<file path="config.mk">
export PLATFORM = ihp-sg13g2
export DESIGN_NAME = quickq_arbiter
export DESIGN_NICKNAME = d
export VERILOG_FILES = /design/src/rtl/quickq_arbiter_pkg.sv /design/src/rtl/quickq_arbiter_rr.sv /design/src/rtl/quickq_arbiter.sv
export SDC_FILE = /design/constraint.sdc
export NUM_CORES = 1
export LEC_CHECK = 0
export BUFFER_PORTS_ARGS = -buffer_cell sg13g2_buf_2
export CAP_MARGIN = 20
export CORE_ASPECT_RATIO = 0.9
export CORE_UTILIZATION = 45
export DETAILED_ROUTE_END_ITERATION = 8
export GPL_ROUTABILITY_DRIVEN = 0
export PLACE_DENSITY_LB_ADDON = 0.08
export SYNTH_ARGS = -nofsm -noshare
export SYNTH_HDL_FRONTEND = slang
export SYNTH_SLANG_ARGS = --single-unit
</file>
<file path="constraint.sdc">
create_clock -name clk_i -period 3.25 [get_ports clk_i]
set_input_delay 0.325 -clock clk_i [delete_from_list [all_inputs] [get_ports clk_i]]
set_output_delay 0.325 -clock clk_i [all_outputs]
set_load 0.005 [all_outputs]
</file>
<file path="src/rtl/quickq_arbiter_pkg.sv">
// Shared types for the quick-queue arbiter: FSM state and queue operation encodings.
package quickq_arbiter_pkg;

  typedef enum logic [1:0] {
    StIdle,
    StIssue,
    StWait,
    StResp
  } arb_state_e;

  typedef enum logic {
    QqEnq = 1'b0,
    QqDeq = 1'b1
  } qq_op_e;

endpackage

</file>
<file path="src/rtl/quickq_arbiter_rr.sv">
// Rotating-priority picker: first requester at or after the pointer wins; pointer moves
// past the winner whenever en_i accepts the grant.
module quickq_arbiter_rr
  import quickq_arbiter_pkg::*;
#(
  parameter int unsigned N   = 4,
  parameter int unsigned IdW = (N > 1) ? $clog2(N) : 1
) (
  input  logic           clk_i,
  input  logic           rst_ni,
  input  logic [N-1:0]   req_i,
  input  logic           en_i,
  output logic           valid_o,
  output logic [N-1:0]   gnt_o,
  output logic [IdW-1:0] idx_o
);

  logic [IdW-1:0] ptr_q, ptr_d;
  logic [IdW:0]   sum;
  logic [IdW-1:0] cand;

  // Walk from farthest to nearest so the candidate closest to the pointer wins last.
  always_comb begin
    valid_o = 1'b0;
    idx_o   = '0;
    sum     = '0;
    cand    = '0;
    for (int k = N - 1; k >= 0; k--) begin
      sum = {1'b0, ptr_q} + (IdW + 1)'(k);
      if (sum >= (IdW + 1)'(N)) begin
        sum = sum - (IdW + 1)'(N);
      end
      cand = sum[IdW-1:0];
      if (req_i[cand]) begin
        valid_o = 1'b1;
        idx_o   = cand;
      end
    end
    gnt_o = '0;
    if (valid_o) begin
      gnt_o[idx_o] = 1'b1;
    end
    ptr_d = (idx_o == IdW'(N - 1)) ? '0 : idx_o + 1'b1;
  end

  always_ff @(posedge clk_i or negedge rst_ni) begin
    if (!rst_ni) begin
      ptr_q <= '0;
    end else if (en_i && valid_o) begin
      ptr_q <= ptr_d;
    end
  end

endmodule

</file>
<file path="src/rtl/quickq_arbiter.sv">
// Round-robin front end sharing one quick-queue between N requesters, one op in flight.
// Optional per-requester grant statistics are enabled with QQ_ARB_STATS_EN.
module quickq_arbiter
  import quickq_arbiter_pkg::*;
#(
  parameter int unsigned N      = 4,
  parameter int unsigned W      = 32,
  parameter int unsigned D      = 4,
  parameter int unsigned OP_LAT = 3,
  localparam int unsigned IdW   = (N > 1) ? $clog2(N) : 1
) (
  input  logic           clk_i,
  input  logic           rst_ni,
`ifdef QQ_ARB_STATS_EN
  output logic [N*16-1:0] grant_cnt_o,
`endif
  input  logic [N-1:0]   req_valid_i,
  input  logic [N-1:0]   req_op_i,
  input  logic [N*W-1:0] req_lt_i,
  input  logic [N*W-1:0] req_rt_i,
  output logic [N-1:0]   req_ready_o,
  output logic           resp_valid_o,
  input  logic           resp_ready_i,
  output logic [IdW-1:0] resp_id_o,
  output logic           resp_err_o,
  output logic [W-1:0]   resp_lt_o,
  output logic [W-1:0]   resp_rt_o,
  output logic           qq_enq_o,
  output logic           qq_deq_o,
  output logic [W-1:0]   qq_lt_o,
  output logic [W-1:0]   qq_rt_o,
  output logic [31:0]    qq_size_o,
  input  logic [W-1:0]   qq_lt_i,
  input  logic [W-1:0]   qq_rt_i
);

  localparam int unsigned OccW = $clog2(D + 1);
  localparam int unsigned CntW = (OP_LAT > 1) ? $clog2(OP_LAT) : 1;

  arb_state_e     state_q, state_d;
  logic [OccW-1:0] occ_q, occ_d;
  logic [CntW-1:0] cnt_q, cnt_d;
  qq_op_e         op_q, op_d;
  logic [IdW-1:0] id_q, id_d;
  logic [W-1:0]   lt_q, lt_d, rt_q, rt_d;
  logic           err_q, err_d;
  logic [W-1:0]   resp_lt_q, resp_lt_d, resp_rt_q, resp_rt_d;

  logic           arb_valid, grant_en;
  logic [N-1:0]   arb_gnt;
  logic [IdW-1:0] arb_idx;
  logic [W-1:0]   sel_lt, sel_rt;
  logic           sel_op;

  quickq_arbiter_rr #(
    .N   (N),
    .IdW (IdW)
  ) u_rr (
    .clk_i   (clk_i),
    .rst_ni  (rst_ni),
    .req_i   (req_valid_i),
    .en_i    (grant_en),
    .valid_o (arb_valid),
    .gnt_o   (arb_gnt),
    .idx_o   (arb_idx)
  );

  always_comb begin
    sel_lt = '0;
    sel_rt = '0;
    sel_op = 1'b0;
    for (int unsigned k = 0; k < N; k++) begin
      if (arb_idx == IdW'(k)) begin
        sel_lt = req_lt_i[k*W +: W];
        sel_rt = req_rt_i[k*W +: W];
        sel_op = req_op_i[k];
      end
    end
  end

  always_comb begin
    state_d   = state_q;
    occ_d     = occ_q;
    cnt_d     = cnt_q;
    op_d      = op_q;
    id_d      = id_q;
    lt_d      = lt_q;
    rt_d      = rt_q;
    err_d     = err_q;
    resp_lt_d = resp_lt_q;
    resp_rt_d = resp_rt_q;
    grant_en  = 1'b0;
    qq_enq_o  = 1'b0;
    qq_deq_o  = 1'b0;

    unique case (state_q)
      StIdle: begin
        if (arb_valid) begin
          grant_en = 1'b1;
          op_d     = qq_op_e'(sel_op);
          id_d     = arb_idx;
          lt_d     = sel_lt;
          rt_d     = sel_rt;
          // Rejected ops never reach the queue; answer straight from here.
          if ((qq_op_e'(sel_op) == QqEnq && occ_q == OccW'(D)) ||
              (qq_op_e'(sel_op) == QqDeq && occ_q == '0)) begin
            err_d     = 1'b1;
            resp_lt_d = '0;
            resp_rt_d = '0;
            state_d   = StResp;
          end else begin
            err_d   = 1'b0;
            state_d = StIssue;
          end
        end
      end
      StIssue: begin
        if (op_q == QqEnq) begin
          qq_enq_o = 1'b1;
          occ_d    = occ_q + 1'b1;
        end else begin
          qq_deq_o = 1'b1;
          occ_d    = occ_q - 1'b1;
        end
        cnt_d   = CntW'(OP_LAT - 1);
        state_d = StWait;
      end
      StWait: begin
        if (cnt_q == '0) begin
          resp_lt_d = qq_lt_i;
          resp_rt_d = qq_rt_i;
          state_d   = StResp;
        end else begin
          cnt_d = cnt_q - 1'b1;
        end
      end
      StResp: begin
        if (resp_ready_i) begin
          state_d = StIdle;
        end
      end
      default: state_d = StIdle;
    endcase
  end

  always_ff @(posedge clk_i or negedge rst_ni) begin
    if (!rst_ni) begin
      state_q   <= StIdle;
      occ_q     <= '0;
      cnt_q     <= '0;
      op_q      <= QqEnq;
      id_q      <= '0;
      lt_q      <= '0;
      rt_q      <= '0;
      err_q     <= 1'b0;
      resp_lt_q <= '0;
      resp_rt_q <= '0;
    end else begin
      state_q   <= state_d;
      occ_q     <= occ_d;
      cnt_q     <= cnt_d;
      op_q      <= op_d;
      id_q      <= id_d;
      lt_q      <= lt_d;
      rt_q      <= rt_d;
      err_q     <= err_d;
      resp_lt_q <= resp_lt_d;
      resp_rt_q <= resp_rt_d;
    end
  end

  always_comb begin
    req_ready_o  = (state_q == StIdle) ? arb_gnt : '0;
    resp_valid_o = (state_q == StResp);
    resp_id_o    = id_q;
    resp_err_o   = err_q;
    resp_lt_o    = resp_lt_q;
    resp_rt_o    = resp_rt_q;
    qq_lt_o      = (state_q == StIssue || state_q == StWait) ? lt_q : '0;
    qq_rt_o      = (state_q == StIssue || state_q == StWait) ? rt_q : '0;
    qq_size_o    = 32'(occ_q);
  end

`ifdef QQ_ARB_STATS_EN
  for (genvar i = 0; i < N; i++) begin : g_stats
    logic [15:0] cnt_q;
    always_ff @(posedge clk_i or negedge rst_ni) begin
      if (!rst_ni) begin
        cnt_q <= '0;
      end else if (req_ready_o[i] && cnt_q != 16'hFFFF) begin
        cnt_q <= cnt_q + 16'd1;
      end
    end
    assign grant_cnt_o[i*16 +: 16] = cnt_q;
  end
`endif

endmodule
</file>
==> run summary, run 1 <==
clk sinks -> 141
Clock Tree Buf Depth -> 3
Final Non-Filler Cells -> 1290
cells along the critical path -> nand2b_1 > nand3_1 > and3_1 > buf_1 > nor4_1 > or4_2 > buf_1 > buf_1 > buf_1 > o21ai_1
Slowest cell on crit path -> dfrbpq_1
Hold Buf Count CTS -> 0
Hold Startpoint -> resp_ready_i
TritonCTS clock tree -> done
worst slew pin tran -> 0.6038 ns
Avg WL per Cell -> 34.32 um
residual DRC count -> 0
CP Capture Type -> flop
NumNets Final -> 1610
routed vias/inst -> 5.760
RSZ-0062 raised after global routing -> false
global-route wire length before repair -> 62690 um
dpl cells -> 1228
Core Rows -> 45
die width -> 227.2 um
PortBufs -> 471
Min Hold Slack -> 0.1054 ns
pin count of the biggest net entering global routing -> 17
post_cts resized -> 0
CP startpoint kind -> flop
H-Tree Depth -> 5
# IOs -> 501
Critical Path Source -> u_rr.ptr_q[1]
skew final -> 0.007770 ns
layout cell share with drive strength beyond 1 -> 41.16%
period utilization -> 66.77%
max-fanout violation count -> 1
Detailed Route Iter0 Violations -> 374
crit path DAT -> 2.41 ns
worst hold path class -> input port to flop
Final ANT Viol Nets -> 0
most frequent cells in the layout -> 477 x buf_2, 141 x dfrbpq_1, 96 x buf_1
max-slew violations -> 0
Clock Latency Late Sink -> 0.37 ns
grt ovf -> 0
PnR Total Power -> 10.22 mW
Synth cell types -> 33
pre-CTS WS -> 0.9776 ns
setup_tns -> 0 ns
die area -> 47240 um2
crit path time final -> 2.170 ns
PnR worst setup slack -> 1.080 ns
Critical R2R Launch -> u_rr.ptr_q[1]
Post-Syn Instances -> 720
initial antenna violation count -> 0
GRT Total Usage -> 11.94%
FF-to-FF setup slack -> 1.08 ns
post-synthesis cell area -> 14960 um2
Max Cap Viol -> 0
tap cell count -> 0
CP required -> 3.49 ns
core area -> 32580 um2
vias in the first global route -> 8274
DIE HEIGHT -> 208.0 um
fmax -> 0.4608 GHz
WS Path Type -> flop to flop
status -> finished, violations left
P&R area growth vs syn -> 38.45%
# diodes -> 0
PwrDens -> 493.4 nW/um2
CP dominant cell by count -> buf_1
VDD IR max -> 9.698 mV
Lkg Pwr -> 907.2 nW
violated checks -> fanout limit
finished layout cell area -> 20710 um2
Synth warnings -> 1
CP max stage delay -> 0.26 ns
HPWL after DPL -> 37150 um
crit-path max FO -> 8
setup bufs post-CTS -> 0
commonest non-fill, non-tap cell in the layout -> buf_2
Post-DP Area -> 19130 um2
Clock transition at path regs -> 0.02 ns
Pre-antenna DRT Iters -> 4
relative slew slack -> 75.92%
Inserted Clock Buffers -> 49
final hold vios -> 0
synthesized area per cell -> 20.77 um2
Finished Core Util -> 63.57%
number of synthesized register bits -> 141
CTS Root Cell -> buf_8
top cell family by delay on the critical path -> simple AND/OR/NAND/NOR gates
vias after detailed routing -> 7430
Initial Util -> 45.91%
drt total wl -> 44280 um
Final Setup Violations -> 0
crit path buf inv count -> 4
register area share after synthesis -> 46.19%
-- area by class of cell --
class,instances,area [um2]
inverters,11,59.88
repair buffers,575,5053
clock inverters,13,70.76
clock buffers,49,1504
fillers,1631,11870
tie cells,29,210.5
multi-input cells,472,6904
flip-flops and latches,141,6907
-- Yosys cell counts --
master | number | area (um2)
nor3_1 | 4 | 36.29
buf_1 | 66 | 479.0
nand2b_1 | 72 | 653.2
or4_2 | 1 | 16.33
inv_1 | 11 | 59.88
a22oi_1 | 68 | 737.7
mux4_1 | 64 | 2439
buf_16 | 8 | 362.9
buf_8 | 1 | 23.59
and3_1 | 2 | 25.40
nand2_2 | 1 | 10.89
xor2_1 | 3 | 43.55
nand3b_1 | 1 | 12.70
and2_1 | 69 | 626.0
tielo | 1 | 7.258
or2_1 | 1 | 9.072
buf_4 | 6 | 87.09
o21ai_1 | 73 | 662.3
a221oi_1 | 4 | 58.06
dfrbpq_1 | 141 | 6907
nor4_1 | 4 | 43.55
a21oi_1 | 6 | 54.43
a21o_1 | 1 | 12.70
nand2_1 | 7 | 50.80
and4_1 | 1 | 14.52
mux2_1 | 64 | 1161
nand3_1 | 4 | 36.29
nor2b_2 | 1 | 12.70
nor2b_1 | 4 | 36.29
xnor2_1 | 3 | 43.55
nand4_1 | 1 | 10.89
buf_2 | 14 | 127.0
nor2_1 | 13 | 94.35
-- report_power, final --
part	switching (mW)	internal [mW]	total [mW]
clock	0.629	1.47	2.10
sequential	0.379	3.63	4.01
combinational	1.87	2.24	4.11
total	2.87	7.34	10.2
-- final timing paths --
| kind | to | cells after the start |
|---|---|---|
| setup / recovery | resp_rt_o[26] | 10 |
| hold / removal | state_q[0] | 2 |
| setup reg to reg | resp_rt_o[26] | 10 |
| hold reg to reg | resp_id_o[0] | 2 |
| max in group asynchronous | resp_lt_o[25] | 5 |
| min in group asynchronous | lt_q[29] | 2 |
-- layer usage --
metal | routed length [um] | GRT usage (%)
Metal3 | 21390 | 20.93
Metal5 | 0 | 0
Metal4 | 540 | 0.07532
Metal2 | 22340 | 27.34
-- state kept, by name, summed over array words and instances, names as in the netlist --
signal      count
cnt_q           2
lt_q           32
occ_q           3
op_q            1
resp_err_o      1
resp_id_o       2
resp_lt_o      32
resp_rt_o      32
rt_q           32
state_q         2
u_rr.ptr_q      2
-- kinds of logic after synthesis --
family,share of synthesized area (%)
compound gates,10.20
xor+xnor,0.5823
buf+inv,7.619
flops,46.19
mux,24.07
other cells,0.04853
simple gates,11.30
Note: power is estimated with default switching activity, not from simulation.
==> inputs of run 2 (changes only) <==
--- a/config.mk
+++ b/config.mk
@@ -8,7 +8,7 @@
 export BUFFER_PORTS_ARGS = -buffer_cell sg13g2_buf_2
 export CAP_MARGIN = 20
 export CORE_ASPECT_RATIO = 0.9
-export CORE_UTILIZATION = 45
+export CORE_UTILIZATION = 43
 export DETAILED_ROUTE_END_ITERATION = 8
 export GPL_ROUTABILITY_DRIVEN = 0
 export PLACE_DENSITY_LB_ADDON = 0.08
==> constraint.sdc (replaced) <==
create_clock -name clk_i -period 1.9 [get_ports clk_i]
set_input_delay 0.19 -clock clk_i [delete_from_list [all_inputs] [get_ports clk_i]]
set_output_delay 0.19 -clock clk_i [all_outputs]
set_load 0.005 [all_outputs]
==> run 2 against run 1 <==
Final cell count up 2.6%; global-route usage down 0.074 points; the flow still finishes with violations (fanout limit); first-iteration DRC count fell by 12%; die area increased by 3.9%; flip-flop and latch count did not move; largest power group unchanged; power grew 75%; final area increased by 2.0%; setup slack worse by 0.92 ns; critical path type is now flop to output pin.
==> run summary, run 2 (synthesis gave the netlist of run 1 again) <==
Metal3 WL -> 22410 um
GRT Total Usage -> 11.86%
Clock transition at path regs -> 0.02 ns
PnR Total Power -> 17.84 mW
Comb power frac -> 41.3%
PwrDens -> 844.2 nW/um2
dpl cells -> 1253
fill count -> 1765
most frequent cells in the layout -> 485 x buf_2, 141 x dfrbpq_1, 107 x buf_1
sequential power share -> 38.7%
core area -> 34140 um2
Metal4 wire length -> 330 um
Final ANT Viol Nets -> 0
Lkg Pwr -> 984.2 nW
finished layout cell area -> 21130 um2
max-slew violations -> 0
Detailed Route Iter0 Violations -> 328
die area -> 49090 um2
crit-path max FO -> 8
switching share of power -> 28.43%
CP required -> 1.71 ns
clk sinks -> 141
HPWL after DPL -> 38100 um
Max Cap Viol -> 0
NumNets Final -> 1644
pin count of the biggest net entering global routing -> 17
CTS Root Cell -> buf_8
worst slew pin tran -> 0.4766 ns
routed length on Metal2 -> 22390 um
H-Tree Depth -> 5
worst hold path class -> input port to flop
NetSw -> 5.072 mW
Final Non-Filler Cells -> 1324
layout cell share with drive strength beyond 1 -> 41.31%
post_cts resized -> 0
vias in the first global route -> 8466
tap cell count -> 0
global-route wire length before repair -> 65210 um
grt ovf -> 0
VDD IR max -> 21.50 mV
Inserted Clock Buffers -> 49
cells on worst reg2reg path -> 8
skew final -> 0.008149 ns
crit path DAT -> 1.55 ns
Final Setup Violations -> 0
# diodes -> 0
vias after detailed routing -> 7563
commonest non-fill, non-tap cell in the layout -> buf_2
P&R area growth vs syn -> 41.25%
relative slew slack -> 80.99%
Clock Tree Buf Depth -> 3
initial antenna violation count -> 0
Min Hold Slack -> 0.03234 ns
Core Rows -> 46
Avg WL per Cell -> 34.10 um
residual DRC count -> 0
Post-DP Area -> 19410 um2
status -> finished, violations left
CP startpoint kind -> flop
# IOs -> 501
DIE HEIGHT -> 211.9 um
violated checks -> fanout limit
RSZ-0062 raised after global routing -> false
Pre-antenna DRT Iters -> 4
fmax -> 0.5754 GHz
period utilization -> 91.47%
Worst Hold Depth -> 3
CP Capture Type -> output pin
die width -> 231.6 um
Pint -> 12.76 mW
WS Path Type -> flop to output pin
max-fanout violation count -> 1
routed vias/inst -> 5.712
PortBufs -> 471
final hold vios -> 0
Clock Latency Late Sink -> 0.37 ns
Initial Util -> 43.82%
crit path time final -> 1.738 ns
Clk pwr share -> 20.0%
drt total wl -> 45140 um
TritonCTS clock tree -> done
setup_tns -> 0 ns
[run 2: through the flow]
stage,utilization (%),setup slack (ns)
4_1_cts,61.75,0.1617
5_1_grt,61.90,0.03147
6_report,61.90,0.1621
3_3_place_gp,56.86,0.2082
3_5_place_dp,56.86,0.1647
2_1_floorplan,-,0.5020
[run 2: power by group through the flow]
stage | registers [mW] | logic, mW | clock network [mW]
3_5_place_dp | 6.91 | 7.35 | 0
3_3_place_gp | 6.92 | 7.29 | 0
2_1_floorplan | 6.71 | 4.74 | 0
6_report | 6.90 | 7.37 | 3.57
5_1_grt | 7.04 | 8.00 | 3.75
4_1_cts | 6.91 | 7.42 | 3.61
[run 2: what timing repair did]
item,in CTS,in global routing
setup buffers,2,0
hold endpoints to repair,5,3
setup endpoints to repair,8,0
hold buffers,4,3
[run 2: worst max-delay path, cell delays in order (launching register included)]
cell and delay (ns):
dfrbpq_1 0.27, nand2_2 0.08, a221oi_1 0.22, nor2_1 0.19
buf_1 0.18, nor3_1 0.14, buf_2 0.11
[run 2: metal layers]
metal | track usage (%) | vias up | share of wire (%)
Metal1 | - | 3967 | -
Metal2 | 26.72 | 3533 | 50
Metal3 | 21.22 | 60 | 50
Metal4 | 0 | 3 | 0.73
Metal5 | 0 | - | 0.042
[run 2: cell type report]
| cell class | count | area, um2 | area share, % |
|---|---|---|---|
| Sequential cell | 141 | 6907 | 32.69 |
| Multi-Input combinational cell | 472 | 6904 | 32.67 |
| Timing Repair Buffer | 609 | 5472 | 25.90 |
| Clock buffer | 49 | 1504 | 7.119 |
| Tie cell | 29 | 210.5 | 0.9961 |
| Clock inverter | 13 | 70.76 | 0.3349 |
| Inverter | 11 | 59.88 | 0.2834 |
[run 2: final timing paths]
| check | start | end | slack (ns) |
|---|---|---|---|
| min in group asynchronous | rst_ni | resp_lt_o[15] | 0.27 |
| max in group asynchronous | rst_ni | resp_rt_o[25] | 1.14 |
| hold reg to reg | resp_id_o[0] | resp_id_o[0] | 0.30 |
| setup / recovery | u_rr.ptr_q[1] | req_ready_o[0] | 0.16 |
| setup reg to reg | u_rr.ptr_q[1] | resp_rt_o[14] | 0.20 |
| hold / removal | qq_rt_i[17] | resp_rt_o[17] | 0.03 |
==> inputs of run 3 (changes only) <==
--- a/config.mk
+++ b/config.mk
@@ -8,10 +8,11 @@
 export BUFFER_PORTS_ARGS = -buffer_cell sg13g2_buf_2
 export CAP_MARGIN = 20
 export CORE_ASPECT_RATIO = 0.9
-export CORE_UTILIZATION = 43
+export CORE_UTILIZATION = 45
 export DETAILED_ROUTE_END_ITERATION = 8
 export GPL_ROUTABILITY_DRIVEN = 0
 export PLACE_DENSITY_LB_ADDON = 0.08
 export SYNTH_ARGS = -nofsm -noshare
 export SYNTH_HDL_FRONTEND = slang
+export SYNTH_HIERARCHICAL = 1
 export SYNTH_SLANG_ARGS = --single-unit
==> constraint.sdc (replaced) <==
create_clock -name clk_i -period 1.95 [get_ports clk_i]
set_input_delay 0.195 -clock clk_i [delete_from_list [all_inputs] [get_ports clk_i]]
set_output_delay 0.195 -clock clk_i [all_outputs]
set_load 0.005 [all_outputs]
==> run 3 against run 2 <==
The run still ends with fanout limit unresolved; core utilization increased by 4.9 points; global-route usage increased by 0.83 points; hold slack got worse by 0.011 ns; sequential share of layout area decreased by 2.4 points; clock skew decreased by 0.0021 ns; non-clock buffer count increased by 67; via count increased by 12%; synthesized cell count increased by 17%; flip-flop and latch count unchanged; synthesized area increased by 5.1%; sequential power decreased by 2%; highest routed layer unchanged.
==> run summary, run 3 <==
PwrDens -> 811.3 nW/um2
setup_tns -> 0 ns
crit path DAT -> 2.01 ns
clk sinks -> 141
drt total wl -> 48660 um
Critical R2R Launch -> u_rr/ptr_q[1]
R2R Path End -> resp_rt_o[13]
Initial Util -> 46.03%
routed vias/inst -> 5.684
P&R area growth vs syn -> 45.16%
Clock transition at path regs -> 0.02 ns
GRT Total Usage -> 12.70%
# IOs -> 501
max-slew violations -> 0
Detailed Route Iter0 Violations -> 445
Synth cell types -> 29
Worst Hold Depth -> 3
Top FF cell, synth -> dfrbpq_1
Final ANT Viol Nets -> 0
status -> finished, violations left
Final Setup Violations -> 0
period utilization -> 90.98%
HPWL after DPL -> 40200 um
Final Non-Filler Cells -> 1495
RSZ-0062 raised after global routing -> false
Core Rows -> 46
max-fanout violation count -> 1
final hold vios -> 0
fill count -> 1673
pin count of the biggest net entering global routing -> 17
global-route wire length before repair -> 70240 um
Endpoint, Worst Hold -> resp_lt_o[29]
most numerous cell in the Yosys netlist -> dfrbpq_1
register area share after synthesis -> 43.96%
fmax -> 0.5636 GHz
crit-path max FO -> 8
Post-Syn Instances -> 839
FF-to-FF setup slack -> 0.18 ns
Synth area leaders -> dfrbpq_1 44%, mux4_1 16%, mux2_1 7.9%
synthesized area per cell -> 18.73 um2
WS Path Type -> flop to flop
worst slew pin tran -> 0.4408 ns
vias after detailed routing -> 8498
vias in the first global route -> 9272
worst hold path class -> input port to flop
CP Capture Type -> flop
initial antenna violation count -> 0
# diodes -> 0
CP startpoint kind -> flop
Inserted Clock Buffers -> 49
NumNets Final -> 1815
commonest non-fill, non-tap cell in the layout -> buf_2
grt ovf -> 0
H-Tree Depth -> 5
DIE HEIGHT -> 212.3 um
VDD IR max -> 10.73 mV
Hold Startpoint -> qq_lt_i[29]
violated checks -> fanout limit
Clock Tree Buf Depth -> 3
Yosys top cell area share -> 43.96%
Max Cap Viol -> 0
relative slew slack -> 82.42%
Pre-antenna DRT Iters -> 4
tap cell count -> 0
Avg WL per Cell -> 32.55 um
core area -> 34140 um2
die width -> 232.0 um
number of synthesized register bits -> 141
Synth warnings -> 4
TritonCTS clock tree -> done
crit path time final -> 1.774 ns
Clock Latency Late Sink -> 0.37 ns
CTS Root Cell -> buf_8
CP required -> 2.19 ns
residual DRC count -> 0
synth cell count leaders -> 141 x dfrbpq_1, 136 x o21ai_1, 79 x buf_1
dpl cells -> 1380
most frequent cells in the layout -> 492 x buf_2, 141 x dfrbpq_1, 136 x o21ai_1
PortBufs -> 471
Lkg Pwr -> 902.6 nW
die area -> 49240 um2
cells on worst reg2reg path -> 9
Yosys top cell by area -> dfrbpq_1
post-synthesis cell area -> 15710 um2
layout cell share with drive strength beyond 1 -> 37.06%
skew final -> 0.006003 ns
==> run 3: cell count changes after synthesis, moves of 13 or more <==
cell,before,now
nand2_1,7,75
o21ai_1,73,136
nand2b_1,72,3
nand3_1,4,65
a22oi_1,68,1
nor2b_1,4,70
buf_1,66,79
==> run 3: metal layers <==
metal	global-route usage, %	vias to the layer above	routed length (um)
Metal5	0	-	4
Metal1	-	4397	-
Metal2	30.36	3953	24840
Metal4	0.2776	2	996
Metal3	21.15	146	22820
==> run 3: how the worst max path moves through the flow <==
stage                         from              to  slack, ns
global placement    req_valid_i[1]    resp_rt_o[7]       0.21
finish               u_rr/ptr_q[1]   resp_rt_o[13]       0.18
global route            state_q[1]     qq_lt_o[16]       0.02
CTS                  u_rr/ptr_q[1]  req_ready_o[1]       0.08
floorplan            u_rr/ptr_q[1]         lt_q[0]       0.37
detailed placement  req_valid_i[1]    resp_rt_o[9]       0.15
==> run 3: final cells by class <==
type                            count  area [um2]  share of cell area, %
Inverter                            7       41.73                 0.1829
Sequential cell                   141        6907                  30.28
Clock buffer                       49        1504                  6.594
Timing Repair Buffer              676        6390                  28.01
Multi-Input combinational cell    580        7686                  33.69
Clock inverter                     13       70.76                 0.3102
Tie cell                           29       210.5                 0.9227
==> run 3: metrics by stage <==
step | util (%) | hold slack (ns) | power [mW] | area (um2) | worst slack, ns
final | 66.82 | 0.02158 | 18.51 | 22810 | 0.1758
after global routing | 66.82 | 0.002921 | 19.52 | 22810 | 0.01538
after CTS | 66.78 | 0.003405 | 18.56 | 22800 | 0.07848
after detailed placement | 59.68 | 0.2805 | 14.97 | 20370 | 0.1502
after global placement | 59.68 | 0.2771 | 14.87 | 20370 | 0.2079
after floorplan | - | 0.2702 | 11.98 | 15920 | 0.3736
==> run 3: repair_timing <==
item / 4_1_cts / 5_1_grt
hold buffers: 52 / 0
setup endpoints to repair: 0 / 2
setup buffers: 0 / 1
gates resized for setup: 0 / 1
endpoints found under the hold margin: 52 / 0
==> run 3: critical path: stages, from the launching register on <==
cell and delay, ns:
dfrbpq_1 0.22, mux2_1 0.18, a221oi_1 0.18, buf_2 0.13, mux4_1 0.24, xnor2_1 0.11
buf_1 0.16, buf_1 0.19, o21ai_1 0.12, nand3_1 0.10
==> run 3: cells by family after synthesis <==
group           Yosys count  share of synthesized area [%]
compound gates          146                          8.509
xor+xnor                  7                         0.6466
other cells               1                        0.04618
simple gates            294                          16.14
flops                   141                          43.96
buf+inv                 117                          7.089
mux                     133                          23.61
==> run 3: report_power, final <==
group / total, mW / internal, mW / switching (mW)
logic: 8.29 / 4.47 / 3.81
clock network: 3.49 / 2.45 / 1.04
registers: 6.73 / 6.08 / 0.647
